===== config.mk =====
export PLATFORM = asap7
export DESIGN_NAME = mem_wb_pipe_stage
export DESIGN_NICKNAME = d
export VERILOG_FILES = /design/src/rtl/mem_wb_pipe_stage_pkg.sv /design/src/rtl/pipe_skid_buf.sv /design/src/rtl/mem_wb_pipe_stage.sv
export SDC_FILE = /design/constraint.sdc
export NUM_CORES = 1
export LEC_CHECK = 0
export ABC_AREA = 1
export BUFFER_PORTS_ARGS = -buffer_cell BUFx4_ASAP7_75t_R
export CAP_MARGIN = 10
export CORE_AREA = 2 2 21.6 21.8
export CORNER = TC
export CTS_CLUSTER_DIAMETER = 20
export DETAILED_ROUTE_END_ITERATION = 6
export DIE_AREA = 0 0 23.6 23.8
export PLACE_DENSITY = 0.95
export SYNTH_ARGS = -nofsm -noshare
export SYNTH_HDL_FRONTEND = slang
export SYNTH_SLANG_ARGS = --single-unit

===== constraint.sdc =====
# times in ps, capacitances in fF
create_clock -name clk -period 470 [get_ports clk]
set_clock_uncertainty 15 [all_clocks]
set_input_delay 117.5 -clock clk [delete_from_list [all_inputs] [get_ports clk]]
set_output_delay 117.5 -clock clk [all_outputs]
set_load 0.5 [all_outputs]

===== src/rtl/mem_wb_pipe_stage_pkg.sv =====
// Shared definitions for the MEM->WB pipeline stage: default widths, skid states,
// and the bit layout of the packed {address,value,rd,memToReg,regWrite} payload.
package mem_wb_pipe_stage_pkg;

  localparam int unsigned XLEN_DEF = 64;
  localparam int unsigned RD_W_DEF = 5;

  typedef enum logic [1:0] {
    SKID_EMPTY = 2'd0,
    SKID_ONE   = 2'd1,
    SKID_FULL  = 2'd2
  } skid_state_e;

  // Payload field offsets, LSB first.
  localparam int unsigned REGWRITE_OFS = 0;
  localparam int unsigned MEMTOREG_OFS = 1;
  localparam int unsigned RD_OFS       = 2;

  function automatic int unsigned value_ofs(input int unsigned rd_w);
    return RD_OFS + rd_w;
  endfunction

  function automatic int unsigned addr_ofs(input int unsigned xlen, input int unsigned rd_w);
    return value_ofs(rd_w) + xlen;
  endfunction

  function automatic int unsigned payload_w(input int unsigned xlen, input int unsigned rd_w);
    return addr_ofs(xlen, rd_w) + xlen;
  endfunction

endpackage


===== src/rtl/pipe_skid_buf.sv =====
// Generic valid/ready stage with a 2-entry skid buffer and synchronous flush;
// in_ready and out_valid are decoded from the state register only.
module pipe_skid_buf
  import mem_wb_pipe_stage_pkg::*;
#(
  parameter int unsigned WIDTH = 8
) (
  input  logic             clk,
  input  logic             reset,
  input  logic             flush,
  input  logic             in_valid,
  output logic             in_ready,
  input  logic [WIDTH-1:0] in_data,
  output logic             out_valid,
  input  logic             out_ready,
  output logic [WIDTH-1:0] out_data
);

  skid_state_e      state_q, state_d;
  logic [WIDTH-1:0] out_q, skid_q;
  logic             load_out, load_skid, move_skid;
  logic             in_beat, out_beat;

  assign in_ready  = (state_q != SKID_FULL);
  assign out_valid = (state_q != SKID_EMPTY);
  assign out_data  = out_q;
  assign in_beat   = in_valid & in_ready;
  assign out_beat  = out_valid & out_ready;

  always_ff @(posedge clk) begin
    if (reset) begin
      state_q <= SKID_EMPTY;
      out_q   <= '0;
      skid_q  <= '0;
    end else begin
      state_q <= state_d;
      if (load_out)       out_q <= in_data;
      else if (move_skid) out_q <= skid_q;
      if (load_skid)      skid_q <= in_data;
    end
  end

  // Next state; flush overrides any same-cycle in-beat.
  always_comb begin
    state_d   = state_q;
    load_out  = 1'b0;
    load_skid = 1'b0;
    move_skid = 1'b0;
    case (state_q)
      SKID_EMPTY: begin
        if (in_beat) begin
          state_d  = SKID_ONE;
          load_out = 1'b1;
        end
      end
      SKID_ONE: begin
        if (in_beat && out_beat) begin
          load_out = 1'b1;
        end else if (out_beat) begin
          state_d = SKID_EMPTY;
        end else if (in_beat) begin
          state_d   = SKID_FULL;
          load_skid = 1'b1;
        end
      end
      SKID_FULL: begin
        if (out_beat) begin
          state_d   = SKID_ONE;
          move_skid = 1'b1;
        end
      end
      default: state_d = SKID_EMPTY;
    endcase
    if (flush) begin
      state_d   = SKID_EMPTY;
      load_out  = 1'b0;
      load_skid = 1'b0;
      move_skid = 1'b0;
    end
  end

endmodule


===== src/rtl/mem_wb_pipe_stage.sv =====
// MEM->WB valid/ready pipeline stage with flush, optional skid buffer, and a
// forwarding tap taken from the output register.
module mem_wb_pipe_stage
  import mem_wb_pipe_stage_pkg::*;
#(
  parameter int unsigned XLEN    = XLEN_DEF,
  parameter int unsigned RD_W    = RD_W_DEF,
  parameter bit          SKID_EN = 1'b1
) (
  input  logic            clk,
  input  logic            reset,
  input  logic            flush,
  input  logic            in_valid,
  output logic            in_ready,
  input  logic [XLEN-1:0] address,
  input  logic [XLEN-1:0] value,
  input  logic [RD_W-1:0] rd,
  input  logic            memToReg,
  input  logic            regWrite,
  output logic            out_valid,
  input  logic            out_ready,
  output logic [XLEN-1:0] address_reg,
  output logic [XLEN-1:0] value_reg,
  output logic [RD_W-1:0] rd_reg,
  output logic            memToReg_reg,
  output logic            regWrite_reg,
  output logic            fwd_valid,
  output logic [XLEN-1:0] fwd_data
);

  localparam int unsigned PL_W     = payload_w(XLEN, RD_W);
  localparam int unsigned ADDR_LSB = addr_ofs(XLEN, RD_W);
  localparam int unsigned VAL_LSB  = value_ofs(RD_W);

  logic [PL_W-1:0] pl_in, pl_out;

  assign pl_in = {address, value, rd, memToReg, regWrite};

  generate
    if (SKID_EN) begin : g_skid
      pipe_skid_buf #(.WIDTH(PL_W)) u_skid (
        .clk       (clk),
        .reset     (reset),
        .flush     (flush),
        .in_valid  (in_valid),
        .in_ready  (in_ready),
        .in_data   (pl_in),
        .out_valid (out_valid),
        .out_ready (out_ready),
        .out_data  (pl_out)
      );
    end else begin : g_single
      logic            valid_q;
      logic [PL_W-1:0] pl_q;

      assign in_ready  = out_ready | ~valid_q;
      assign out_valid = valid_q;
      assign pl_out    = pl_q;

      always_ff @(posedge clk) begin
        if (reset) begin
          valid_q <= 1'b0;
          pl_q    <= '0;
        end else if (flush) begin
          valid_q <= 1'b0;
        end else if (in_valid && in_ready) begin
          valid_q <= 1'b1;
          pl_q    <= pl_in;
        end else if (out_ready) begin
          valid_q <= 1'b0;
        end
      end
    end
  endgenerate

  assign address_reg  = pl_out[ADDR_LSB +: XLEN];
  assign value_reg    = pl_out[VAL_LSB +: XLEN];
  assign rd_reg       = pl_out[RD_OFS +: RD_W];
  assign memToReg_reg = pl_out[MEMTOREG_OFS];
  // Stale payload after a flush must never look like a register write.
  assign regWrite_reg = pl_out[REGWRITE_OFS] & out_valid;

  assign fwd_valid = regWrite_reg & (rd_reg != '0);
  assign fwd_data  = memToReg_reg ? value_reg : address_reg;

endmodule


### Word-level counts from Yosys, hierarchy flattened

Cells that the tools add are included.
W data, S select, Z words.

* bits in registers: 272
* input port bits: 140
* logic and storage cells: 41

* equal/unequal tests: 7
* mux-type cells: 20
* bitwise operators: 4
* reduce and logical (&&, ||, !) cells: 7

Operators by type and width (number)
* $mux W135: 2
* $mux W64: 1
* $mux W1: 10
* $mux W2: 5
* $pmux W2 S3: 1
* $reduce_bool A5 Y1: 1
* $and A1 B1 Y1: 4
* $ne A2 B1 Y1 const B: 2
* $ne A2 B2 Y1 const B: 2
* $reduce_and A4 Y1: 1
* $reduce_bool A2 Y1: 2
* $ne A3 B1 Y1 const B: 1
* $eq A2 B1 Y1 const B: 1
* $eq A2 B2 Y1 const B: 1
* $logic_not A2 Y1: 1
* $pmux W1 S2: 1
* $reduce_or A2 Y1: 1
* $logic_and A1 B1 Y1: 1

### Depth between registers and ports, before layout

Gate-level depths: netlist (run 1).

* word-level depth: 7
* mapped depth: 9
* depth with buffers taken out: 6

### Modules after synthesis

Synthesis (run 1) repeated with hierarchy kept, for this count alone.

* cells, all modules: 1658
* area total of the unflattened synthesis: 227.069 um^2

Modules (own cells, without submodules)
* pipe_skid_buf: times used 1, cells each 1511, area an instance 212.299 um^2
* mem_wb_pipe_stage: times used 1, cells each 147, area an instance 14.770 um^2

### Worst setup path before layout (run 1)

OpenSTA, ideal clock, no wires.

* path type: input port to flip-flop
* start point: in in_valid
* end point: reg g_skid.u_skid.out_q[100] (netlist: g_skid.u_skid.out_data[100])
* library setup time: 21.5 ps
* data arrival time: 286.1 ps
* required time: 433.5 ps
* setup slack: 147.4 ps
* stages: 8
* cells stage by stage: NAND2x1 NOR2x1 NAND2x1 BUFx2 BUFx3 BUFx4f NAND3x1 AOI21x1

* longest elaborated chain between the ends: 6

Ends and longest elaborated chain
* start: declaration: RTL line mem_wb_pipe_stage.sv:13 `input logic in_valid,`
* $and A1 B1 Y1 *: RTL line pipe_skid_buf.sv:27 `assign in_beat = in_valid & in_ready;`
* $logic_and A1 B1 Y1: RTL line pipe_skid_buf.sv:57 `if (in_beat && out_beat) begin`
* $mux W1: RTL line pipe_skid_buf.sv:57
* $pmux W1 S2 *: RTL line pipe_skid_buf.sv:49 `case (state_q)`
* $mux W1 *: RTL line pipe_skid_buf.sv:74 `if (flush) begin`
* $mux W135 / $reduce_bool A2 Y1 (equally long branches)
* end signal: assignment: RTL line pipe_skid_buf.sv:37 `if (load_out) out_q <= in_data;`
* end signal: assignment: RTL line pipe_skid_buf.sv:38 `else if (move_skid) out_q <= skid_q;`
* end: declaration: RTL line pipe_skid_buf.sv:20 `logic [WIDTH-1:0] out_q, skid_q;`

Mark *: on every way between the ends. The rest lies on a longest branch, timed or not.
A chain may end at the register's enable or synchronous reset.

### Worst setup path after layout (run 1)

* start point: reg g_skid.u_skid.out_q[1] (netlist: g_skid.u_skid.out_data[1])
* end point: out fwd_data[21]

* longest elaborated chain between the ends: 1

Ends and longest elaborated chain
* $mux W64: RTL line mem_wb_pipe_stage.sv:84 `assign fwd_data = memToReg_reg ? value_reg : address_reg;`
* end: declaration: RTL line mem_wb_pipe_stage.sv:28 `output logic [XLEN-1:0] fwd_data`

Every way passes these cells.

==> flow_summary.json, run 1 <==
{
  "synth.top_cells.by_area": "DFFHQNx1_ASAP7_75t_R, AOI21x1_ASAP7_75t_R, NOR3x1_ASAP7_75t_R",
  "die_y_microns": 23.8,
  "cts_tree": "done",
  "worst_ep_required_time_ps": 338,
  "insertedDiodeCount": 0,
  "critical_path_peak_fanout": 53,
  "final_cells": 2111,
  "cts-root-to-sink-buffers": 3,
  "timing.setup.critical_path_class": "reg -> out",
  "power_frac_comb": 0.169,
  "area_growth_pct": 14.3,
  "drv_cap": 0,
  "p_switching_uw": 406,
  "netlist-cell-type-count": 21,
  "net_count_synth": 1930,
  "intPower_uw": 1180,
  "achievable_clock_frequency_ghz": 2.17,
  "power.switching_fraction": 0.256,
  "drt-pass1-iter-count": 7,
  "gr-usage-all-layers": 0.113,
  "numCtsBuffers": 35,
  "via_count": 15900,
  "start_kind": "flop",
  "synth_fa_ha_area_frac": 0,
  "status": "complete, no violations",
  "count_of_mapped_cells_out_of_synthesis": 1790,
  "clock_pin_transition_on_the_worst_setup_and_hold_timing_paths_ps": 16,
  "worstSkewPairLatency_ps": 93,
  "clock_sinks": 272,
  "syn-mean-instance-area_sq_um": 0.131,
  "powerDensity_nw_per_um2": 5890,
  "place.detailed.instances": 2048,
  "synth_compound_area_frac": 0.227,
  "routed_wirelength_normalized_by_instance_count_microns": 2.54,
  "routedLengthm2_mm": 1.79,
  "m4_length_microns": 728,
  "end_kind": "output port",
  "synth_comb_area_leader": "simple AND/OR/NAND/NOR gates",
  "timing.final.crit_period_ps": 461,
  "grt_overflow_total": 0,
  "setup_viol": 0,
  "slowest_delay_ps": 73,
  "floorplan.rows": 72,
  "post_route_cells_drive_above_1_share": 0.307,
  "syn-cell-area_sq_um": 235,
  "simple_gate_portion_of_the_synthesized_area": 0.317,
  "drc": 0,
  "synth_xor_xnor_area_share": 0,
  "hp-class": "in -> reg",
  "timing_max_transition_violations_final": 0,
  "die_area_sq_um": 562,
  "via_count_of_the_first_global_routing_pass": 14900,
  "cp_cell_sequence": "BUFx24 -> NOR2x1 -> AO21x1 -> BUFx4",
  "grt_setup_unrepaired": "false",
  "layout_common_cells": "BUFx4_ASAP7_75t_R, DFFHQNx1_ASAP7_75t_R, AOI21x1_ASAP7_75t_R",
  "io_pins": 342,
  "detail_route.vias_per_cell": 7.52,
  "cts.root.buffer_cell": "BUFx4_ASAP7_75t_R",
  "total_power_uw": 1580,
  "maximum_number_of_pins_on_one_net_before_global_route_repair": 136,
  "place.port_buffers": 341,
  "layout.cells.most_common": "BUFx4_ASAP7_75t_R",
  "min_period_over_period": 0.982,
  "slew_headroom": 0.0892,
  "yosys_warnings": 1,
  "share_clk_of_total_power": 0.369,
  "critical-path-slowest-cell": "DFFHQNx3_ASAP7_75t_R",
  "globalplace.congestion": 0.578,
  "hpwlAfterDp_mm": 3.90,
  "floorplan.initialDensity": 0.618,
  "nets": 2085,
  "vdd.ir_drop.worst_uv": 2020,
  "grt_pass1_wl_mm": 8.28,
  "synth.top_cell.area_share": 0.337,
  "setup-tns-final_ps": 0,
  "ys_seq_elements": 272,
  "die-width_microns": 23.6,
  "timing.final.hold_violations": 0,
  "worstPathArrival_ps": 329,
  "detailroute.wirelength.m3_mm": 2.49,
  "synth.yosys.seq_area_share": 0.337,
  "drt-initial-drc-count": 300,
  "design.core.area_sq_um": 380,
  "synthDominantAreaCellType": "DFFHQNx1_ASAP7_75t_R",
  "clock_tree.htree_level_count": 2,
  "leakage_power_uw": 0.253,
  "drt.antenna.violating_nets": 0,
  "timing_worst_slew_pin_value_ps": 291,
  "seqPwrFrac": 0.462,
  "postRouteWirelength_mm": 5.36
}
## metal layers
metal | up-vias | global-route usage
M7 | - | 0
M2 | 8545 | 0.239
M1 | 6026 | -
M5 | 2 | 0.0422
M6 | 0 | 0
M4 | 247 | 0.0520
M3 | 1059 | 0.220
## worst max-delay path, delay by kind of cell (launching register included)
family                 cells  cell delay (ps)
and+or+nand+nor            1               32
DFF                        1               73
buffers and inverters      2               60
AOI/OAI and AO/OA          1               27
## registers in the layout, indices dropped and copies added (netlist names)
signal,count
g_skid.u_skid.skid_q,135
g_skid.u_skid.state_q,2
g_skid.u_skid.out_data,135
## per-stage QoR
step | instance area [sq um] | hold slack [ps] | setup slack, ps | util
after floorplan | 235 | 56.4 | 147 | -
after global placement | 259 | 57.6 | 85.3 | 0.682
after detailed placement | 259 | 57.6 | 76.3 | 0.682
after CTS | 268 | 34.7 | 28.2 | 0.705
after global routing | 269 | 31.8 | 9.26 | 0.707
final | 269 | 38.8 | 8.51 | 0.707
## cell families after synthesis
kind of cell	after synthesis
compound gates	473
buf+inv	421
flops	272
simple gates	624
## power by group through the flow
stage	clock, uW	sequential, uW	combinational, uW
final	584	731	267
after global routing	611	731	279
after CTS	587	731	267
after detailed placement	0	753	265
after global placement	0	753	261
after floorplan	0	751	175
## Yosys cell counts, drive strengths merged
cell    number
BUF        280
NOR2       206
NOR3       137
OA21         3
AOI21      270
INV        141
DFFHQN     272
OR2          1
AO21        64
AND2       136
OR4          1
NAND3      135
NAND2        8
OAI21      136
## cell type report
type,instances,area (sq um)
multi-input cells,1097,128
fillers,1658,111
flip-flops and latches,272,79.3
repair buffers,398,42.4
clock buffers,58,8.51
inverters,141,6.23
well taps,144,4.20
clock inverters,1,0.117
## worst paths after layout
check	to	startpoint	depth (start not counted)	slack, ps
min reg2reg	g_skid.u_skid.skid_q[120]	g_skid.u_skid.skid_q[120]	2	58
max reg2reg	g_skid.u_skid.out_data[13]	g_skid.u_skid.state_q[1]	6	85
max	fwd_data[21]	g_skid.u_skid.out_data[1]	4	9
min	g_skid.u_skid.skid_q[31]	value[24]	3	39
## timing repair
action	CTS	global route
endpoints found under the setup margin	17	2
resized for setup	0	3
hold buffers	0	0
setup buffers	3	0
Power figures use the tool's default switching activity.
==> inputs of run 2 (changes only) <==
--- a/config.mk
+++ b/config.mk
@@ -5,14 +5,13 @@
 export SDC_FILE = /design/constraint.sdc
 export NUM_CORES = 1
 export LEC_CHECK = 0
-export ABC_AREA = 1
 export BUFFER_PORTS_ARGS = -buffer_cell BUFx4_ASAP7_75t_R
 export CAP_MARGIN = 10
-export CORE_AREA = 2 2 21.6 21.8
+export CORE_AREA = 2 2 20.5 20.7
 export CORNER = TC
 export CTS_CLUSTER_DIAMETER = 20
 export DETAILED_ROUTE_END_ITERATION = 6
-export DIE_AREA = 0 0 23.6 23.8
+export DIE_AREA = 0 0 22.5 22.7
 export PLACE_DENSITY = 0.95
 export SYNTH_ARGS = -nofsm -noshare
 export SYNTH_HDL_FRONTEND = slang
==> run 2 against run 1 <==
  * The flow now finishes with violations (slew limit)
  * Synthesized cell count shrank 8.7%
  * Fmax grew 4.1%
  * Setup slack improved by 18 ps
  * Critical path depth up 1
  * Sequential share of layout area is 4.7 points higher
  * Synthesized area is 14% lower
  * Routed wire length shrank 15%
  * Worst hold slack better by 0.97 ps
  * Via count shrank 8.7%
  * Combinational power decreased by 12%
  * Register-to-register slack improved by 31 ps
  * Clock-buffer cell count down 7
  * Critical path type unchanged
  * Largest cell class unchanged
==> flow_summary.json, run 2 <==
{
  "status": "finished, violations left",
  "yosys-top-cells-count": "INVx1_ASAP7_75t_R, DFFHQNx1_ASAP7_75t_R, NAND2x1_ASAP7_75t_R",
  "synth.top_cell.area_share": 0.393,
  "synth.top_cells.by_area": "DFFHQNx1_ASAP7_75t_R, AOI22x1_ASAP7_75t_R, NAND2x1_ASAP7_75t_R",
  "powerDensity_nw_per_um2": 6490,
  "fin_worst_hold_slack_ps": 39.8,
  "die-width_microns": 22.5,
  "postRouteWirelength_mm": 4.56,
  "timing.final.hold_violations": 0,
  "routed_wirelength_normalized_by_instance_count_microns": 2.35,
  "layout.cells.most_common": "BUFx4_ASAP7_75t_R",
  "drv_cap": 0,
  "synth_xor_xnor_area_share": 0,
  "timing.final.crit_period_ps": 443,
  "critical_path_peak_fanout": 13,
  "cts.root.buffer_cell": "BUFx4_ASAP7_75t_R",
  "die_y_microns": 22.7,
  "area_growth_pct": 14.9,
  "drc": 0,
  "holdPathEnd": "g_skid.u_skid.out_data[18]",
  "placed_cell_area_sq_um": 224,
  "timing_max_transition_violations_final": 10,
  "hp-class": "in -> reg",
  "via_count_of_the_first_global_routing_pass": 13300,
  "syn-mean-instance-area_sq_um": 0.124,
  "power.switching_fraction": 0.238,
  "worstHoldPathCells": 3,
  "synth_most_common_cell": "INVx1_ASAP7_75t_R",
  "clock_pin_transition_on_the_worst_setup_and_hold_timing_paths_ps": 16,
  "io_pins": 342,
  "reg2reg_to": "g_skid.u_skid.out_data[38]",
  "min_period_over_period": 0.943,
  "net_count_synth": 1774,
  "synth_compound_area_frac": 0.289,
  "cts_repair_resize_count": 0,
  "drt-pass1-iter-count": 4,
  "worstSkewPairLatency_ps": 92,
  "cts_hold_repair.buffers": 0,
  "insertedDiodeCount": 0,
  "synth_async_sr_flop_share": 0,
  "numCtsBuffers": 34,
  "timing_worst_slew_pin_value_ps": 326,
  "ys_seq_elements": 272,
  "achievable_clock_frequency_ghz": 2.26,
  "simple_gate_portion_of_the_synthesized_area": 0.150,
  "reg2reg_from": "g_skid.u_skid.state_q[0]",
  "globalplace.congestion": 0.591,
  "drt-initial-drc-count": 345,
  "cts_tree": "done",
  "slew_headroom": -0.0188,
  "intPower_uw": 1150,
  "finalInstanceArea_sq_um": 232,
  "fillerInstances": 1556,
  "clock_tree.htree_level_count": 2,
  "grt_pass1_wl_mm": 7.04,
  "syn-cell-area_sq_um": 202,
  "cp-startpoint": "g_skid.u_skid.out_data[1]",
  "timing.setup.critical_path_class": "reg -> out",
  "seqPwrFrac": 0.490,
  "start_kind": "flop",
  "synth_comb_area_leader": "compound AO/OA/AOI/OAI gates",
  "floorplan.initialDensity": 0.597,
  "drt.antenna.violating_nets": 0,
  "yosys_warnings": 1,
  "finish.utilization": 0.686,
  "synth_fa_ha_area_frac": 0,
  "hpwlAfterDp_mm": 3.32,
  "design.core.area_sq_um": 338,
  "gr-usage-all-layers": 0.104,
  "share_clk_of_total_power": 0.354,
  "rrSetupSlack_ps": 116,
  "detail_route.vias_per_cell": 7.46,
  "failed_checks": "slew limit",
  "worstHoldStart": "value[11]",
  "netlist-cell-type-count": 20,
  "worst-r2r-cell-count": 6,
  "maximum_number_of_pins_on_one_net_before_global_route_repair": 116,
  "layout_common_cells": "BUFx4_ASAP7_75t_R, INVx1_ASAP7_75t_R, DFFHQNx1_ASAP7_75t_R",
  "grt_setup_unrepaired": "false",
  "floorplan.rows": 68,
  "end_kind": "output port",
  "count_of_mapped_cells_out_of_synthesis": 1634,
  "nets": 1930,
  "worst_ep_required_time_ps": 338,
  "via_count": 14500,
  "grt_overflow_total": 0,
  "leakage_power_uw": 0.235,
  "worstPathArrival_ps": 311,
  "total_power_uw": 1500,
  "die_area_sq_um": 511,
  "cts-root-to-sink-buffers": 3,
  "power_frac_comb": 0.157,
  "clock_sinks": 272,
  "synthDominantAreaCellType": "DFFHQNx1_ASAP7_75t_R",
  "synth.yosys.seq_area_share": 0.393,
  "setup_viol": 0,
  "place.port_buffers": 341,
  "dominantRegCellSynth": "DFFHQNx1_ASAP7_75t_R",
  "setup-tns-final_ps": 0,
  "post_route_cells_drive_above_1_share": 0.357,
  "p_switching_uw": 359,
  "vdd.ir_drop.worst_uv": 2480
}
==> run 2: cell count changes after synthesis, sizes merged, moves of 133 or more <==
cell	before	now
AND2	136	0
AOI21	270	136
AOI22	0	135
NAND2	8	203
NAND3	135	0
NOR2	206	0
NOR3	137	0
OA211	0	135
OAI21	136	3
OR3	0	136
==> run 2: layout make-up <==
type,count,area (sq um),area share
clock inverters,2,0.190,0.000817
clock buffers,51,7.45,0.0321
multi-input cells,820,88.6,0.382
repair buffers,389,40.4,0.174
inverters,273,12.0,0.0516
well taps,136,3.97,0.0171
flip-flops and latches,272,79.3,0.342
==> run 2: worst max path at each step <==
stage                                      end
finish                            fwd_data[20]
global route                      fwd_data[20]
CTS                               fwd_data[34]
detailed placement  g_skid.u_skid.out_data[30]
global placement     g_skid.u_skid.skid_q[109]
floorplan           g_skid.u_skid.out_data[79]
==> run 2: metal layers <==
layer	routed length (microns)	track usage	part of all wire	vias to the layer above
M1	-	-	-	5578
M7	0	0	0	-
M2	1540	0.221	0.34	7649
M6	0	0	0	2
M3	2090	0.198	0.46	1012
M5	309	0.0401	0.068	2
M4	613	0.0508	0.13	256
==> run 2: through the flow <==
step | worst slack, ps | cells
global route | 15.3 | 1943
global placement | 95.4 | 1886
finish | 26.8 | 1943
CTS | 6.29 | 1940
floorplan | 157 | 1634
detailed placement | 92.4 | 1886
==> run 2: cell families (layout without fill, tap and decap cells) <==
family / count (synthesis) / in the layout
buffers and inverters: 542 / 715
AOI/OAI and AO/OA: 475 / 475
DFF: 272 / 272
and+or+nand+nor: 345 / 345
==> run 2: power groups by stage <==
stage / Clock, uW / Combinational [uW] / Sequential [uW]
2_1_floorplan: 0 / 148 / 755
3_3_place_gp: 0 / 230 / 759
3_5_place_dp: 0 / 233 / 759
4_1_cts: 535 / 235 / 738
5_1_grt: 559 / 247 / 737
6_report: 532 / 236 / 737
==> run 2: critical path: stages, from the launching register on <==
cell	delay [ps]
DFFHQNx3_ASAP7_75t_R	75
BUFx6f_ASAP7_75t_R	29
BUFx3_ASAP7_75t_R	38
NAND2x1_ASAP7_75t_R	20
OA21x2_ASAP7_75t_R	24
BUFx4_ASAP7_75t_R	23
==> run 2: timing repair <==
action | in CTS | in global routing
setup buffers | 1 | 3
setup endpoints to repair | 26 | 18
pin swaps | 0 | 0
